<file path="src/rtl/turf_hold_scheduler.sv">
// Allocates per-SURF analog hold buffers on L1 triggers, drives the replicated HOLD bus and queues
// held buffers for readout. Optional dead-time/drop counters built under TURF_DEADTIME_CNT_EN.
module turf_hold_scheduler #(
  parameter int unsigned NUM_SURFS    = 12,
  parameter int unsigned NUM_HOLD     = 4,
  parameter int unsigned HOLD_DELAY   = 2,
  parameter int unsigned REARM_CYCLES = 3,
  localparam int unsigned IdxW        = (NUM_HOLD > 1) ? $clog2(NUM_HOLD) : 1
) (
  input  logic                          CLK33,
  input  logic                          RST,
  input  logic                          TRIG,
  output logic                          TRIG_ACC,
  output logic                          TRIG_DROP,
  output logic [NUM_HOLD*NUM_SURFS-1:0] HOLD,
  output logic                          DEAD,
  output logic                          RD_VALID,
  output logic [IdxW-1:0]               RD_BUF,
  input  logic                          RD_ACK,
  output logic [31:0]                   DEAD_CNT,
  output logic [15:0]                   DROP_CNT
);

  localparam int unsigned CntW = $clog2(NUM_HOLD + 1);

  typedef enum logic [1:0] {StFree, StArming, StHeld, StRearm} buf_state_e;

  buf_state_e      state_q [NUM_HOLD];
  buf_state_e      state_d [NUM_HOLD];
  logic [3:0]      cnt_q   [NUM_HOLD];
  logic [3:0]      cnt_d   [NUM_HOLD];
  logic [IdxW-1:0] fifo_q  [NUM_HOLD];
  logic [IdxW-1:0] fifo_d  [NUM_HOLD];
  logic [IdxW-1:0] ptr_q, ptr_d, head_q, head_d, tail_q, tail_d;
  logic [IdxW-1:0] push_idx_q, push_idx_d, alloc_idx;
  logic [CntW-1:0] count_q, count_d;
  logic            acc_q, acc_d, drop_q, drop_d, push_q, push_d;
  logic            alloc_found, alloc, pop;
  logic [NUM_HOLD-1:0] free_vec;

  function automatic logic [IdxW-1:0] inc_idx(input logic [IdxW-1:0] i);
    return (i == IdxW'(NUM_HOLD - 1)) ? '0 : i + 1'b1;
  endfunction

  always_comb begin
    for (int b = 0; b < NUM_HOLD; b++) free_vec[b] = (state_q[b] == StFree);
  end

  assign DEAD      = ~|free_vec;
  assign RD_VALID  = (count_q != '0);
  assign RD_BUF    = fifo_q[head_q];
  assign pop       = RD_ACK & RD_VALID;
  assign TRIG_ACC  = acc_q;
  assign TRIG_DROP = drop_q;

  // First FREE buffer at or above the pointer, wrapping modulo NUM_HOLD.
  always_comb begin
    logic [IdxW:0] sum;
    alloc_found = 1'b0;
    alloc_idx   = '0;
    sum         = '0;
    for (int i = 0; i < NUM_HOLD; i++) begin
      sum = {1'b0, ptr_q} + (IdxW+1)'(i);
      if (sum >= (IdxW+1)'(NUM_HOLD)) sum = sum - (IdxW+1)'(NUM_HOLD);
      if (!alloc_found && free_vec[sum[IdxW-1:0]]) begin
        alloc_found = 1'b1;
        alloc_idx   = sum[IdxW-1:0];
      end
    end
  end

  assign alloc  = TRIG & alloc_found;
  assign acc_d  = alloc;
  assign drop_d = TRIG & ~alloc_found;
  assign ptr_d  = alloc ? inc_idx(alloc_idx) : ptr_q;

  // Per-buffer lifecycle; with a constant delay at most one buffer reaches HELD per edge.
  always_comb begin
    push_d     = 1'b0;
    push_idx_d = '0;
    for (int b = 0; b < NUM_HOLD; b++) begin
      state_d[b] = state_q[b];
      cnt_d[b]   = cnt_q[b];
      unique case (state_q[b])
        StFree: begin
          if (alloc && alloc_idx == IdxW'(b)) begin
            if (HOLD_DELAY == 0) begin
              state_d[b] = StHeld;
              push_d     = 1'b1;
              push_idx_d = IdxW'(b);
            end else begin
              state_d[b] = StArming;
              cnt_d[b]   = 4'(HOLD_DELAY);
            end
          end
        end
        StArming: begin
          if (cnt_q[b] <= 4'd1) begin
            state_d[b] = StHeld;
            cnt_d[b]   = '0;
            push_d     = 1'b1;
            push_idx_d = IdxW'(b);
          end else begin
            cnt_d[b] = cnt_q[b] - 4'd1;
          end
        end
        StHeld: begin
          if (pop && RD_BUF == IdxW'(b)) begin
            state_d[b] = StRearm;
            cnt_d[b]   = 4'(REARM_CYCLES);
          end
        end
        StRearm: begin
          if (cnt_q[b] <= 4'd1) begin
            state_d[b] = StFree;
            cnt_d[b]   = '0;
          end else begin
            cnt_d[b] = cnt_q[b] - 4'd1;
          end
        end
      endcase
    end
  end

  // Pushes land one edge after HOLD rises so RD_VALID follows the push by a cycle.
  always_comb begin
    for (int i = 0; i < NUM_HOLD; i++) fifo_d[i] = fifo_q[i];
    tail_d = tail_q;
    head_d = head_q;
    if (push_q) begin
      fifo_d[tail_q] = push_idx_q;
      tail_d         = inc_idx(tail_q);
    end
    if (pop) head_d = inc_idx(head_q);
    count_d = count_q + CntW'(push_q) - CntW'(pop);
  end

  always_comb begin
    HOLD = '0;
    for (int s = 0; s < NUM_SURFS; s++) begin
      for (int b = 0; b < NUM_HOLD; b++) HOLD[NUM_HOLD*s+b] = (state_q[b] == StHeld);
    end
  end

  always_ff @(posedge CLK33) begin
    if (RST) begin
      for (int b = 0; b < NUM_HOLD; b++) begin
        state_q[b] <= StFree;
        cnt_q[b]   <= '0;
        fifo_q[b]  <= '0;
      end
      ptr_q      <= '0;
      head_q     <= '0;
      tail_q     <= '0;
      count_q    <= '0;
      push_q     <= 1'b0;
      push_idx_q <= '0;
      acc_q      <= 1'b0;
      drop_q     <= 1'b0;
    end else begin
      for (int b = 0; b < NUM_HOLD; b++) begin
        state_q[b] <= state_d[b];
        cnt_q[b]   <= cnt_d[b];
        fifo_q[b]  <= fifo_d[b];
      end
      ptr_q      <= ptr_d;
      head_q     <= head_d;
      tail_q     <= tail_d;
      count_q    <= count_d;
      push_q     <= push_d;
      push_idx_q <= push_idx_d;
      acc_q      <= acc_d;
      drop_q     <= drop_d;
    end
  end

`ifdef TURF_DEADTIME_CNT_EN
  logic [31:0] dead_cnt_q, dead_cnt_d;
  logic [15:0] drop_cnt_q, drop_cnt_d;

  always_comb begin
    dead_cnt_d = dead_cnt_q + 32'(DEAD);
    drop_cnt_d = drop_cnt_q;
    if (drop_d && drop_cnt_q != 16'hFFFF) drop_cnt_d = drop_cnt_q + 16'd1;
  end

  always_ff @(posedge CLK33) begin
    if (RST) begin
      dead_cnt_q <= '0;
      drop_cnt_q <= '0;
    end else begin
      dead_cnt_q <= dead_cnt_d;
      drop_cnt_q <= drop_cnt_d;
    end
  end

  assign DEAD_CNT = dead_cnt_q;
  assign DROP_CNT = drop_cnt_q;
`else
  assign DEAD_CNT = '0;
  assign DROP_CNT = '0;
`endif

endmodule

</file>
<file path="config.mk">
export PLATFORM = asap7
export DESIGN_NAME = turf_hold_scheduler
export DESIGN_NICKNAME = d
export VERILOG_FILES = /design/src/rtl/turf_hold_scheduler.sv
export SDC_FILE = /design/constraint.sdc
export NUM_CORES = 1
export LEC_CHECK = 0
export ABC_CLOCK_PERIOD_IN_PS = 270
export BUFFER_PORTS_ARGS = -buffer_cell BUFx2_ASAP7_75t_R
export CORE_MARGIN = 1
export CORE_UTILIZATION = 48
export CORNER = TC
export DETAILED_ROUTE_END_ITERATION = 10
export PLACE_DENSITY = 0.79
export SYNTH_ARGS = -nofsm -noshare
export SYNTH_HDL_FRONTEND = slang
export SYNTH_SLANG_ARGS = --single-unit
</file>
<file path="constraint.sdc">
# times in ps, capacitances in fF
create_clock -name CLK33 -period 270 [get_ports CLK33]
set_input_delay 27 -clock CLK33 [delete_from_list [all_inputs] [get_ports CLK33]]
set_output_delay 27 -clock CLK33 [all_outputs]
set_load 2 [all_outputs]
</file>
After elaboration in Yosys (flattened, before gate mapping)
Memory sizes are Yosys's and may differ from the RTL's. A register that Yosys moved wholly into a read port is not among the register bits.
Cells that the tools add are included.
- bitwise logic cells: 17
- equality and inequality tests: 20
- mux-type cells: 94
- $add $sub $neg: 16
- magnitude comparators: 14
- reductions and logical operators: 28
- operators by type and width (operator ; count):
    2-bit 2-to-1 mux ; 42
    4-bit 2-to-1 mux ; 16
    4-bit case mux with 3 select lines ; 4
    2-bit case mux with 4 select lines ; 4
    2-bit equality test (second input constant) ; 14
    1-bit 2-to-1 mux ; 21
    4-bit by 1-bit <= comparator with 1-bit output (second input constant) ; 4
    4-bit by 1-bit subtractor with 4-bit output (second input constant) ; 4
    2-bit by 1-bit equality test with 1-bit output (second input constant) ; 6
    3-bit >= comparator (second input constant) ; 4
    1-bit logical AND ; 12
    2-bit zero test ; 6
    2-bit by 3-bit less-than comparator with 1-bit output (second input constant) ; 4
    1-bit OR ; 12
    1-bit binary-select mux with 2-bit select ; 4
    8-bit bitwise mux ; 1
    8-bit 2-to-1 mux ; 1
    2-bit OR reduction ; 4
    2-bit by 1-bit subtractor with 2-bit output (second input constant) ; 4
    2-bit by 1-bit adder with 2-bit output (second input constant) ; 3
    2-bit by 2-bit adder with 3-bit output (second input constant) ; 2
    2-bit demux with 2-bit select ; 1
    1-bit zero test ; 4
    4-bit OR reduction ; 1
    9 further kinds ; 11
- word-level logic and storage cells: 200
- memories kept: 3
- output and inout bits: 102
- RAM bits: 32
- bits in registers: 14
- input bits: 4
- memories (memory ; words ; width ; read ports ; clocked after memory_dff ; wr ports ; RTL line ; RTL):
    cnt_q ; 4 ; 4 ; 4 ; 0 ; 4 ; 30 ; logic [3:0] cnt_q [NUM_HOLD];
    fifo_q ; 4 ; 2 ; 5 ; 1 ; 4 ; 32 ; logic [IdxW-1:0] fifo_q [NUM_HOLD];
    state_q ; 4 ; 2 ; 4 ; 0 ; 4 ; 28 ; buf_state_e state_q [NUM_HOLD];

Depth between registers and ports, before layout
Gate-level depths: netlist (run 1).
- depth in word-level cells: 19
- gate-level depth with buffers: 8
- gate-level depth less buffers: 8

Least setup slack after synthesis (run 1)
OpenSTA, ideal clock, no wires.
- path type: register to register
- start: reg count_q[1]
- end: reg count_q[2]
- cell stages (with the launch flop): 9
- setup time: 17.2 ps
- slack: -42.3 ps
- data required time: 252.8 ps
- period minus slack after synthesis: 312.3 ps
- arrival time: 295.0 ps
- buffers on the path: 0
- cells stage by stage: DFFHQNx1 NAND3x1 AND2x2 XNOR2x2 NOR2x1 FAx1 XNOR2x2 XNOR2x2 AND2x2
- cells in the longest elaborated chain, start to end: 3
- elaborated cells on any way between the ends: 4
- those cells by class: add/sub: 2; bitwise: 1; reduce/logical: 1
- ends and longest elaborated chain (element ; RTL line ; RTL):
    start: declaration ; 36 ; logic [CntW-1:0] count_q, count_d;
    start signal: assignment ; 169 ; count_q <= count_d;
    3-bit nonzero test ; 50 ; assign RD_VALID = (count_q != '0);
    via RD_VALID ; 17 ; output logic RD_VALID,
    1-bit bitwise AND ; 52 ; assign pop = RD_ACK & RD_VALID;
    3-bit by 1-bit subtractor with 3-bit output ; 135 ; count_d = count_q + CntW'(push_q) - CntW'(pop);
The timed path passes the listed nets, and every way through them passes these cells.
A chain may end at the register's enable or synchronous reset.

==> results.json, run 1 <==
{
  "h-tree-depth": 2,
  "path_max_fanout": 4,
  "max_freq_mhz": 3530,
  "finalMaxSlewViolations": 0,
  "ioPinCount": 106,
  "synth_cell_types": 31,
  "hold_viol_final": 0,
  "maxSlewHeadroom": 0.757,
  "syn2layout_area_growth_pct": 14.1,
  "core_um2": 90.3,
  "tightest_slew_ps": 77.7,
  "total_power_uw": 1280,
  "setup_slack_ps": -13.5,
  "ys_warn_count": 1,
  "grt_start_max_net_pins": 21,
  "synthesis.instances": 385,
  "grt_usage": 0.0682,
  "die_h_um": 11.6,
  "die_width_um": 11.6,
  "cp-startpoint": "state_q[0][0]",
  "rsz0062_at_grt": "true",
  "fin_crit_ps": 284,
  "outcome": "finished, violations left",
  "final_cells": 509,
  "arrival_ps": 325,
  "die-area_um2": 134,
  "power.density_nw_per_um2": 25300,
  "cts.sinks": 48,
  "ys.flop_type": "DFFHQNx1",
  "drc_errors": 0,
  "clkSlewWorstSetupHoldPaths_ps": 44,
  "r2r_end": "cnt_q[2][0]",
  "r2r_start": "state_q[0][0]",
  "grt_pass1_wl_mm": 1.23,
  "violations": "setup timing",
  "num_vias": 3079,
  "end_kind": "register",
  "tritoncts": "done",
  "yosys_register_bits": 48,
  "finalCritPeriodShare": 1.05,
  "cts_root_buf": "BUFx2",
  "crit_required_ps": 312,
  "gr-total-overflow": 0,
  "dp_cells": 487,
  "via_per_inst": 6.05,
  "drive_gt1_frac": 0.431,
  "cap_violations": 0,
  "clk_latency_ps": 58,
  "wl_per_cell_um": 1.55,
  "synth_area_per_cell_um2": 0.115,
  "yosysSeqAreaShare": 0.317,
  "cts_buffers": 5,
  "clock_skew_ps": 6.06,
  "rr_worst_depth": 7,
  "worstHoldPathType": "in -> reg",
  "p_leak_uw": 0.0490,
  "r2r_slack_ps": -14,
  "final_nets": 444,
  "io_buffers": 57,
  "start_kind": "register",
  "wl_um": 791,
  "gp_congestion": 0.540,
  "fill_cells": 445,
  "ant_nets": 0,
  "async_reset_ff_frac": 0,
  "antenna_cells": 0,
  "syn_area_um2": 44.2,
  "cts_buffer_depth": 2,
  "setup_viol": 19,
  "vdd_drop_max_uv": 7080,
  "dr.pass1.iters": 4,
  "crit_end": "cnt_q[2][0]",
  "crit_type": "reg -> reg",
  "hpwlAfterDp_um": 606,
  "placementRows": 35,
  "first_global_vias": 2888,
  "initial_core_util": 0.489,
  "drt_iter0_drc": 77
}
-- where the power goes --
group	total [uW]	switching [uW]	leakage, uW	internal, uW
sequential	351	47.5	0.0107	304
clock	140	68.7	0.00136	71.1
combinational	787	390	0.0370	397
total	1280	506	0.0490	772
-- metal layers --
layer	GRT usage	routed length, um
M2	0.149	301
M3	0.127	349
M4	0.0257	82
M5	0.0346	57
M6	0	0
M7	0	0
-- cell families (layout without fill, tap and decap cells) --
kind of cell / after synthesis / in the layout / synth area share
XOR/XNOR: 6 / 6 / 0.0218
other: 1 / 48 / 0.000989
AO/OA/AOI/OAI: 83 / 84 / 0.226
buffers and inverters: 142 / 147 / 0.209
flip-flops: 48 / 48 / 0.317
adder cells (fa/ha/maj): 1 / 1 / 0.00462
AND/OR/NAND/NOR: 104 / 105 / 0.221
-- worst min-delay path by stage --
stage | from | to | slack [ps] | depth (start not counted)
after global placement | TRIG | TRIG_DROP | 53 | 2
after global routing | RD_ACK | register | 3 | 3
after detailed placement | TRIG | TRIG_DROP | 54 | 2
after CTS | TRIG | TRIG_ACC | 0.5 | 3
final | RD_ACK | head_q[0] | 6 | 3
after floorplan | TRIG | TRIG_ACC | 29 | 1
-- flip-flops by register name, indices dropped and copies added, names as in the netlist, named ones only --
signal and count:
fifo_q 8, state_q 8, push_idx_q 2, count_q 3
tail_q 2, TRIG_DROP 1, cnt_q 16, TRIG_ACC 1
push_q 1, ptr_q 2, head_q 2
-- cell usage after synthesis, types with 2 or more instances --
| library cell | n | area [um^2] |
|---|---|---|
| AND2x2 | 20 | 1.75 |
| BUFx3 | 2 | 0.175 |
| AO21x1 | 13 | 1.14 |
| AOI21x1 | 13 | 1.52 |
| XNOR2x2 | 4 | 0.642 |
| OR2x2 | 3 | 0.262 |
| OAI21x1 | 5 | 0.583 |
| OR3x1 | 14 | 1.22 |
| NOR3x1 | 5 | 0.802 |
| OA21x2 | 13 | 1.33 |
| INVx1 | 41 | 1.79 |
| AO32x1 | 2 | 0.233 |
| DFFHQNx1 | 48 | 14.0 |
| AO31x2 | 2 | 0.467 |
| OA211x2 | 27 | 3.15 |
| BUFx2 | 98 | 7.14 |
| XOR2x2 | 2 | 0.321 |
| NAND2x1 | 25 | 2.19 |
| AOI211x1 | 5 | 0.875 |
| AO211x2 | 3 | 0.700 |
| NOR2x1 | 12 | 1.05 |
| AND3x1 | 16 | 1.40 |
| AND4x1 | 4 | 0.408 |
-- cells in the final DEF, fill, tap and decap left out, types with 2 or more instances in the layout --
cell      instances
AO21x1           13
AO32x1            2
INVx2             2
NAND2x2           2
XNOR2x2           4
OA211x2          27
OAI21x1           6
OR3x1            14
AND3x1           15
AOI21x1          13
AO31x2            2
XOR2x2            2
BUFx2            62
AND4x1            4
AO211x2           3
BUFx3            38
AOI211x1          5
INVx1            39
AND2x2           18
AND2x4            4
DFFHQNx1         48
NOR3x1            5
BUFx6f            4
TIELOx1          48
NAND2x1          24
OR2x2             3
NOR2x1           11
OA21x2           13
-- per-stage QoR --
step | hold slack (ps) | TNS (ps) | instance area [um^2] | util | setup slack [ps]
final | 6.03 | -127 | 50.4 | 0.559 | -13.5
after global routing | 3.19 | -281 | 50.4 | 0.559 | -20.6
after CTS | 0.522 | -57.0 | 49.8 | 0.552 | -8.88
after detailed placement | 53.8 | -4.49 | 47.8 | 0.529 | -4.34
after global placement | 53.1 | 0 | 47.8 | 0.529 | 0.803
after floorplan | 28.9 | -60.7 | 46.3 | - | -30.5
-- timing repair --
| item | CTS | global route |
|---|---|---|
| hold endpoints to repair | 2 | 1 |
| resized for setup | 5 | 5 |
| gates cloned | 1 | 1 |
| setup buffers | 8 | 4 |
| pin swaps | 10 | 16 |
| setup endpoints to repair | 24 | 47 |
| hold buffers | 2 | 1 |
-- worst max-delay path: stages, from the launching register on --
cell,delay (ps)
DFFHQNx1,63
BUFx3,23
AND4x2,37
AO31x2,27
AOI211x1,22
OR3x1,45
OA211x2,35
AOI211x1,15
-- area by class of cell --
class	count	area, um^2	area share
multi-input cells	196	21.4	0.425
flip-flops and latches	48	14.0	0.277
repair buffers	99	8.06	0.160
tie cells	48	2.10	0.0416
well taps	70	2.04	0.0405
inverters	41	1.82	0.0361
clock buffers	7	1.01	0.0199
No activity file was read; power rests on OpenSTA's default activity.
==> inputs of run 2 (changes only) <==
--- a/config.mk
+++ b/config.mk
@@ -11,7 +11,7 @@
 export CORE_UTILIZATION = 48
 export CORNER = TC
 export DETAILED_ROUTE_END_ITERATION = 10
-export PLACE_DENSITY = 0.79
+export PLACE_DENSITY_LB_ADDON = 0.3
 export SYNTH_ARGS = -nofsm -noshare
 export SYNTH_HDL_FRONTEND = slang
 export SYNTH_SLANG_ARGS = --single-unit
==> run 2 against run 1 <==
Compared with the run above:
- count of clock-buffer cells in the layout unchanged
- largest power group unchanged
- sequential cell count is the same
- hold slack got worse by 3.0 ps
- power shrank 1.0%
- global-route usage increased by 0.19 points
- combinational power is 1% higher
- cell count grew 0.98%
- via count is 0.26% lower
- die area is the same
- utilization rose by 0.19 points
- fmax increased by 0.88%
- critical endpoint is now cnt_q[2][2]
- critical path depth stayed put
- the run still ends with setup timing unresolved
==> results.json, run 2 (synthesis gave the netlist of run 1 again) <==
{
  "power.density_nw_per_um2": 25000,
  "die_width_um": 11.6,
  "crit_family": "compound AO/OA/AOI/OAI gates",
  "regArea_um2": 14.0,
  "holdPathStages": 3,
  "io_buffers": 57,
  "crit_required_ps": 328,
  "outcome": "finished, violations left",
  "r2r_start": "state_q[0][0]",
  "mostFrequentLayoutCells": "BUFx2 (61), DFFHQNx1 (48), TIELOx1 (48), BUFx3 (43), INVx1 (38)",
  "gr-total-overflow": 0,
  "gp_congestion": 0.535,
  "critical_path.cell_chain": "BUFx3, AND4x2, AO31x2, AOI211x1, OR3x1, OA21x2, OA211x2",
  "rsz0062_at_grt": "true",
  "cts.sinks": 48,
  "path_max_fanout": 4,
  "antenna_cells": 0,
  "r2r_slack_ps": -11,
  "pre_cts_slack_ps": -1.04,
  "violations": "setup timing",
  "drt_iter0_drc": 98,
  "num_vias": 3071,
  "drc_errors": 0,
  "r2r_end": "cnt_q[2][2]",
  "hold_viol_final": 0,
  "place_area_um2": 47.9,
  "clock_skew_ps": 7.82,
  "final_nets": 448,
  "ant_nets": 0,
  "rr_worst_depth": 7,
  "vdd_drop_max_uv": 5920,
  "dr.pass1.iters": 3,
  "pwr-share-seq": 0.278,
  "cap_violations": 0,
  "cts_buffer_depth": 2,
  "grt_start_max_net_pins": 21,
  "largest_reg_flops": 16,
  "stdcell_area_um2": 50.6,
  "tritoncts": "done",
  "wl_m3_um": 363,
  "first_global_vias": 2869,
  "max_stage_delay_ps": 64,
  "final_util": 0.560,
  "grt_usage": 0.0701,
  "wl_m4_um": 74,
  "cts_root_buf": "BUFx2",
  "combPwrFrac": 0.629,
  "p_sw_frac": 0.404,
  "wl_per_cell_um": 1.58,
  "end_kind": "register",
  "min_to": "head_q[0]",
  "finalCritPeriodShare": 1.04,
  "die_h_um": 11.6,
  "worstHoldPathType": "in -> reg",
  "start_kind": "register",
  "maxSlewHeadroom": 0.722,
  "cts_buffers": 5,
  "grt_pass1_wl_mm": 1.27,
  "drt-m2-wl_um": 319,
  "clk_latency_ps": 60,
  "initial_core_util": 0.489,
  "top_regs": "cnt_q (16), fifo_q (8), state_q (8)",
  "arrival_ps": 339,
  "regMostFlops": "cnt_q",
  "syn2layout_area_growth_pct": 14.5,
  "h-tree-depth": 2,
  "finalMaxSlewViolations": 0,
  "p_sw_uw": 511,
  "power_frac_clock": 0.093,
  "setup_viol": 21,
  "drive_gt1_frac": 0.437,
  "die-area_um2": 134,
  "placementRows": 35,
  "via_per_inst": 5.97,
  "hp-start": "RD_ACK",
  "clkSlewWorstSetupHoldPaths_ps": 49,
  "setup_slack_ps": -11.1,
  "multi_input_area_um2": 21.4,
  "crit_type": "reg -> reg",
  "hpwlAfterDp_um": 611,
  "worst-path-buf-inv": 1,
  "fin_crit_ps": 281,
  "maxUsedRoutingLayer": "M5",
  "fill_cells": 517,
  "wl_um": 814,
  "tightest_slew_ps": 88.9,
  "p_int_uw": 753,
  "core_um2": 90.3,
  "slowest_stage": "DFFHQNx1",
  "max_freq_mhz": 3560,
  "final_common_cell": "BUFx2",
  "ioPinCount": 106,
  "p_leak_uw": 0.0494
}
==> run 2: power by group through the flow <==
stage | Clock [uW] | Combinational [uW] | Sequential [uW]
after floorplan | 0 | 595 | 369
after global placement | 0 | 728 | 365
after detailed placement | 0 | 732 | 366
after CTS | 119 | 778 | 351
after global routing | 124 | 830 | 355
final | 118 | 795 | 351
==> run 2: worst min-delay path, stage by stage <==
cell and delay, ps:
BUFx2 18, AO21x1 23, AND3x1 17
==> run 2: worst max-delay path by stage <==
stage	startpoint	to	slack (ps)	depth (start not counted)
after floorplan	count_q[1]	count_q[2]	-31	8
after global placement	state_q[0][1]	cnt_q[3][0]	0.7	6
after detailed placement	count_q[2]	count_q[2]	-1	8
after CTS	state_q[0][0]	cnt_q[2][3]	-9	7
after global routing	state_q[0][0]	cnt_q[2][2]	-19	7
final	state_q[0][0]	cnt_q[2][2]	-11	7
==> run 2: through the flow <==
step                std cells  setup TNS (ps)  total power, uW  hold WS (ps)
floorplan                 432           -60.7              964          28.9
global placement          488               0             1090          53.3
detailed placement        488           -1.04             1100          54.2
CTS                       511           -70.1             1250          2.62
global route              514            -294             1310          2.09
finish                    514           -94.3             1260          3.03
==> run 2: cell type report <==
class                      count  share of cell area
timing repair buffer         103               0.166
tap                           70              0.0403
clock buffer                   7              0.0135
sequential                    48               0.276
multi-input combinational    196               0.423
clock inverter                 1             0.00230
inverter                      41              0.0363
tie                           48              0.0415
==> run 2: repair_timing <==
action / in CTS / in global routing
endpoints found under the hold margin: 2 / 0
resized for setup: 6 / 5
cloned: 1 / 1
pin swaps: 15 / 13
setup endpoints to repair: 40 / 49
setup buffers: 12 / 3
hold buffers: 2 / 0
==> run 2: routing by layer <==
metal | up-vias | track usage
M1 | 1252 | -
M2 | 1561 | 0.161
M3 | 190 | 0.128
M4 | 68 | 0.0236
M5 | 0 | 0.0331
M6 | 0 | 0
M7 | - | 0
==> inputs of run 3 (changes only) <==
--- a/config.mk
+++ b/config.mk
@@ -6,9 +6,9 @@
 export NUM_CORES = 1
 export LEC_CHECK = 0
 export ABC_CLOCK_PERIOD_IN_PS = 270
-export BUFFER_PORTS_ARGS = -buffer_cell BUFx2_ASAP7_75t_R
+export BUFFER_PORTS_ARGS = -buffer_cell BUFx4_ASAP7_75t_R
 export CORE_MARGIN = 1
-export CORE_UTILIZATION = 48
+export CORE_UTILIZATION = 30
 export CORNER = TC
 export DETAILED_ROUTE_END_ITERATION = 10
 export PLACE_DENSITY_LB_ADDON = 0.3
==> constraint.sdc (replaced) <==
# times in ps, capacitances in fF
create_clock -name CLK33 -period 270 [get_ports CLK33]
set_input_delay 27 -clock CLK33 [delete_from_list [all_inputs] [get_ports CLK33]]
set_output_delay 27 -clock CLK33 [all_outputs]
set_load 0.5 [all_outputs]
==> run 3 against run 2 <==
Compared with the run above:
- the flow still finishes with violations (setup timing)
- sequential cell count unchanged
- largest cell class unchanged
- worst setup slack improved by 4.0 ps
- sequential power about the same
- wire length increased by 3.1%
- die area increased by 49%
- utilization decreased by 19 points
- non-clock buffer count decreased by 2
- largest power group unchanged
- count of clock-buffer cells in the layout unchanged
- clock power increased by 19%
==> results.json, run 3 (synthesis gave the netlist of run 1 again) <==
{
  "total_power_uw": 1290,
  "max_stage_delay_ps": 57,
  "setup-tns-final_ps": -29.9,
  "maxSlewHeadroom": 0.754,
  "violations": "setup timing",
  "r2r_slack_ps": -7,
  "ioPinCount": 106,
  "cp-startpoint": "state_q[0][1]",
  "initial_core_util": 0.308,
  "io_buffers": 57,
  "rsz0062_at_grt": "true",
  "r2r_end": "cnt_q[2][2]",
  "via_per_inst": 5.85,
  "crit_family": "compound AO/OA/AOI/OAI gates",
  "stdcell_area_um2": 53.6,
  "r2r_start": "state_q[0][1]",
  "cts_buffer_depth": 2,
  "cts_root_buf": "BUFx4",
  "path_max_fanout": 4,
  "cap_violations": 0,
  "mostFrequentLayoutCells": "BUFx4 (59), DFFHQNx1 (48), TIELOx1 (48), INVx1 (38), BUFx3 (35)",
  "drc_errors": 0,
  "dr.pass1.iters": 4,
  "drive_gt1_frac": 0.439,
  "clk_latency_ps": 60,
  "holdPathStages": 3,
  "place_area_um2": 49.8,
  "setup_viol": 8,
  "wl_m3_um": 370,
  "wl_m4_um": 86,
  "tritoncts": "done",
  "dp_cells": 503,
  "die_width_um": 14.1,
  "tightest_slew_ps": 78.6,
  "setup_slack_ps": -7.10,
  "rr_worst_depth": 7,
  "cts_buffers": 5,
  "power.density_nw_per_um2": 24100,
  "grt_start_max_net_pins": 23,
  "gp_congestion": 0.520,
  "finalMaxSlewViolations": 0,
  "end_kind": "register",
  "min_to": "TRIG_DROP",
  "drt-m2-wl_um": 329,
  "hpwlAfterDp_um": 650,
  "largest_reg_flops": 16,
  "cts.sinks": 48,
  "finalCritPeriodShare": 1.03,
  "crit_required_ps": 326,
  "top_regs": "cnt_q (16), fifo_q (8), state_q (8)",
  "die_h_um": 14.1,
  "clock_skew_ps": 4.35,
  "final_cells": 530,
  "clkSlewWorstSetupHoldPaths_ps": 27,
  "max_freq_mhz": 3610,
  "core_um2": 144,
  "p_leak_uw": 0.0564,
  "final_common_cell": "BUFx4",
  "first_global_vias": 2960,
  "hold_viol_final": 0,
  "fin_crit_ps": 277,
  "h-tree-depth": 2,
  "placementRows": 44,
  "die-area_um2": 200,
  "num_vias": 3099,
  "wl_per_cell_um": 1.58,
  "gr-total-overflow": 0,
  "wl_um": 839,
  "critical_path.cell_chain": "BUFx3, AND4x2, AO31x2, AOI211x1, OR3x1, OA21x2, OA211x2",
  "slowest_stage": "DFFHQNx1",
  "crit_type": "reg -> reg",
  "final_util": 0.373,
  "worstHoldPathType": "in -> reg",
  "worst-path-buf-inv": 1,
  "drt_iter0_drc": 70,
  "ant_nets": 0,
  "vdd_drop_max_uv": 4850,
  "outcome": "finished, violations left",
  "syn2layout_area_growth_pct": 21.1,
  "grt_usage": 0.0520,
  "final_nets": 446,
  "antenna_cells": 0,
  "hp-start": "TRIG",
  "regMostFlops": "cnt_q",
  "arrival_ps": 333,
  "grt_pass1_wl_mm": 1.34,
  "start_kind": "register"
}
[run 3: cell types whose count changed in the layout (fill, tap and decap cells not counted), moves of 2 or more]
cell,before,now
BUFx6f,4,10
BUFx2,61,1
AND2x2,17,13
INVx2,3,1
BUFx3,43,35
NAND2x2,1,3
AND2x4,5,9
BUFx4,0,59
NAND2x1,25,23
[run 3: worst max-delay path by stage]
stage                  endpoint  cells past startpoint  slack (ps)
floorplan            count_q[2]                      8         -23
global placement    cnt_q[0][3]                      6          -1
detailed placement  cnt_q[0][3]                      6          -5
CTS                        DEAD                      5         -13
global route        cnt_q[0][0]                      8         -14
finish              cnt_q[2][2]                      7          -7
[run 3: metal layers]
metal | share of wire | vias up | track usage
M1 | - | 1248 | -
M2 | 0.39 | 1619 | 0.113
M3 | 0.44 | 172 | 0.0937
M4 | 0.10 | 60 | 0.0242
M5 | 0.063 | 0 | 0.0261
M6 | 0 | 0 | 0
M7 | 0 | - | 0
[run 3: stage by stage]
stage	setup WS, ps	hold slack [ps]
floorplan	-22.6	28.9
global placement	-1.11	58.9
detailed placement	-5.18	58.8
CTS	-13.3	5.74
global route	-14.0	5.66
finish	-7.10	9.37
[run 3: worst min-delay path, delay by kind of cell]
family | cells | cell delay [ps]
buffers and inverters | 2 | 42
and+or+nand+nor | 1 | 16
[run 3: what timing repair did]
item / 4_1_cts / 5_1_grt
gates cloned: 1 / 1
resized for setup: 8 / 17
pin swaps: 12 / 20
hold buffers: 1 / 0
endpoints found under the setup margin: 36 / 49
endpoints found under the hold margin: 2 / 0
setup buffers: 10 / 6
[run 3: report_power, final]
| part | total, uW | internal [uW] | switching, uW | leakage (uW) |
|---|---|---|---|---|
| clock | 140 | 67.0 | 72.5 | 0.00134 |
| combinational | 798 | 452 | 346 | 0.0444 |
| sequential | 353 | 304 | 49.1 | 0.0107 |
| total | 1290 | 823 | 468 | 0.0564 |
[run 3: final cells by class]
class	count	area, um^2
inverter	41	1.88
clock buffer	7	0.919
tap	88	2.57
clock inverter	1	0.102
fill	681	90.1
tie	48	2.10
multi-input combinational	196	21.8
timing repair buffer	101	10.2
sequential	48	14.0
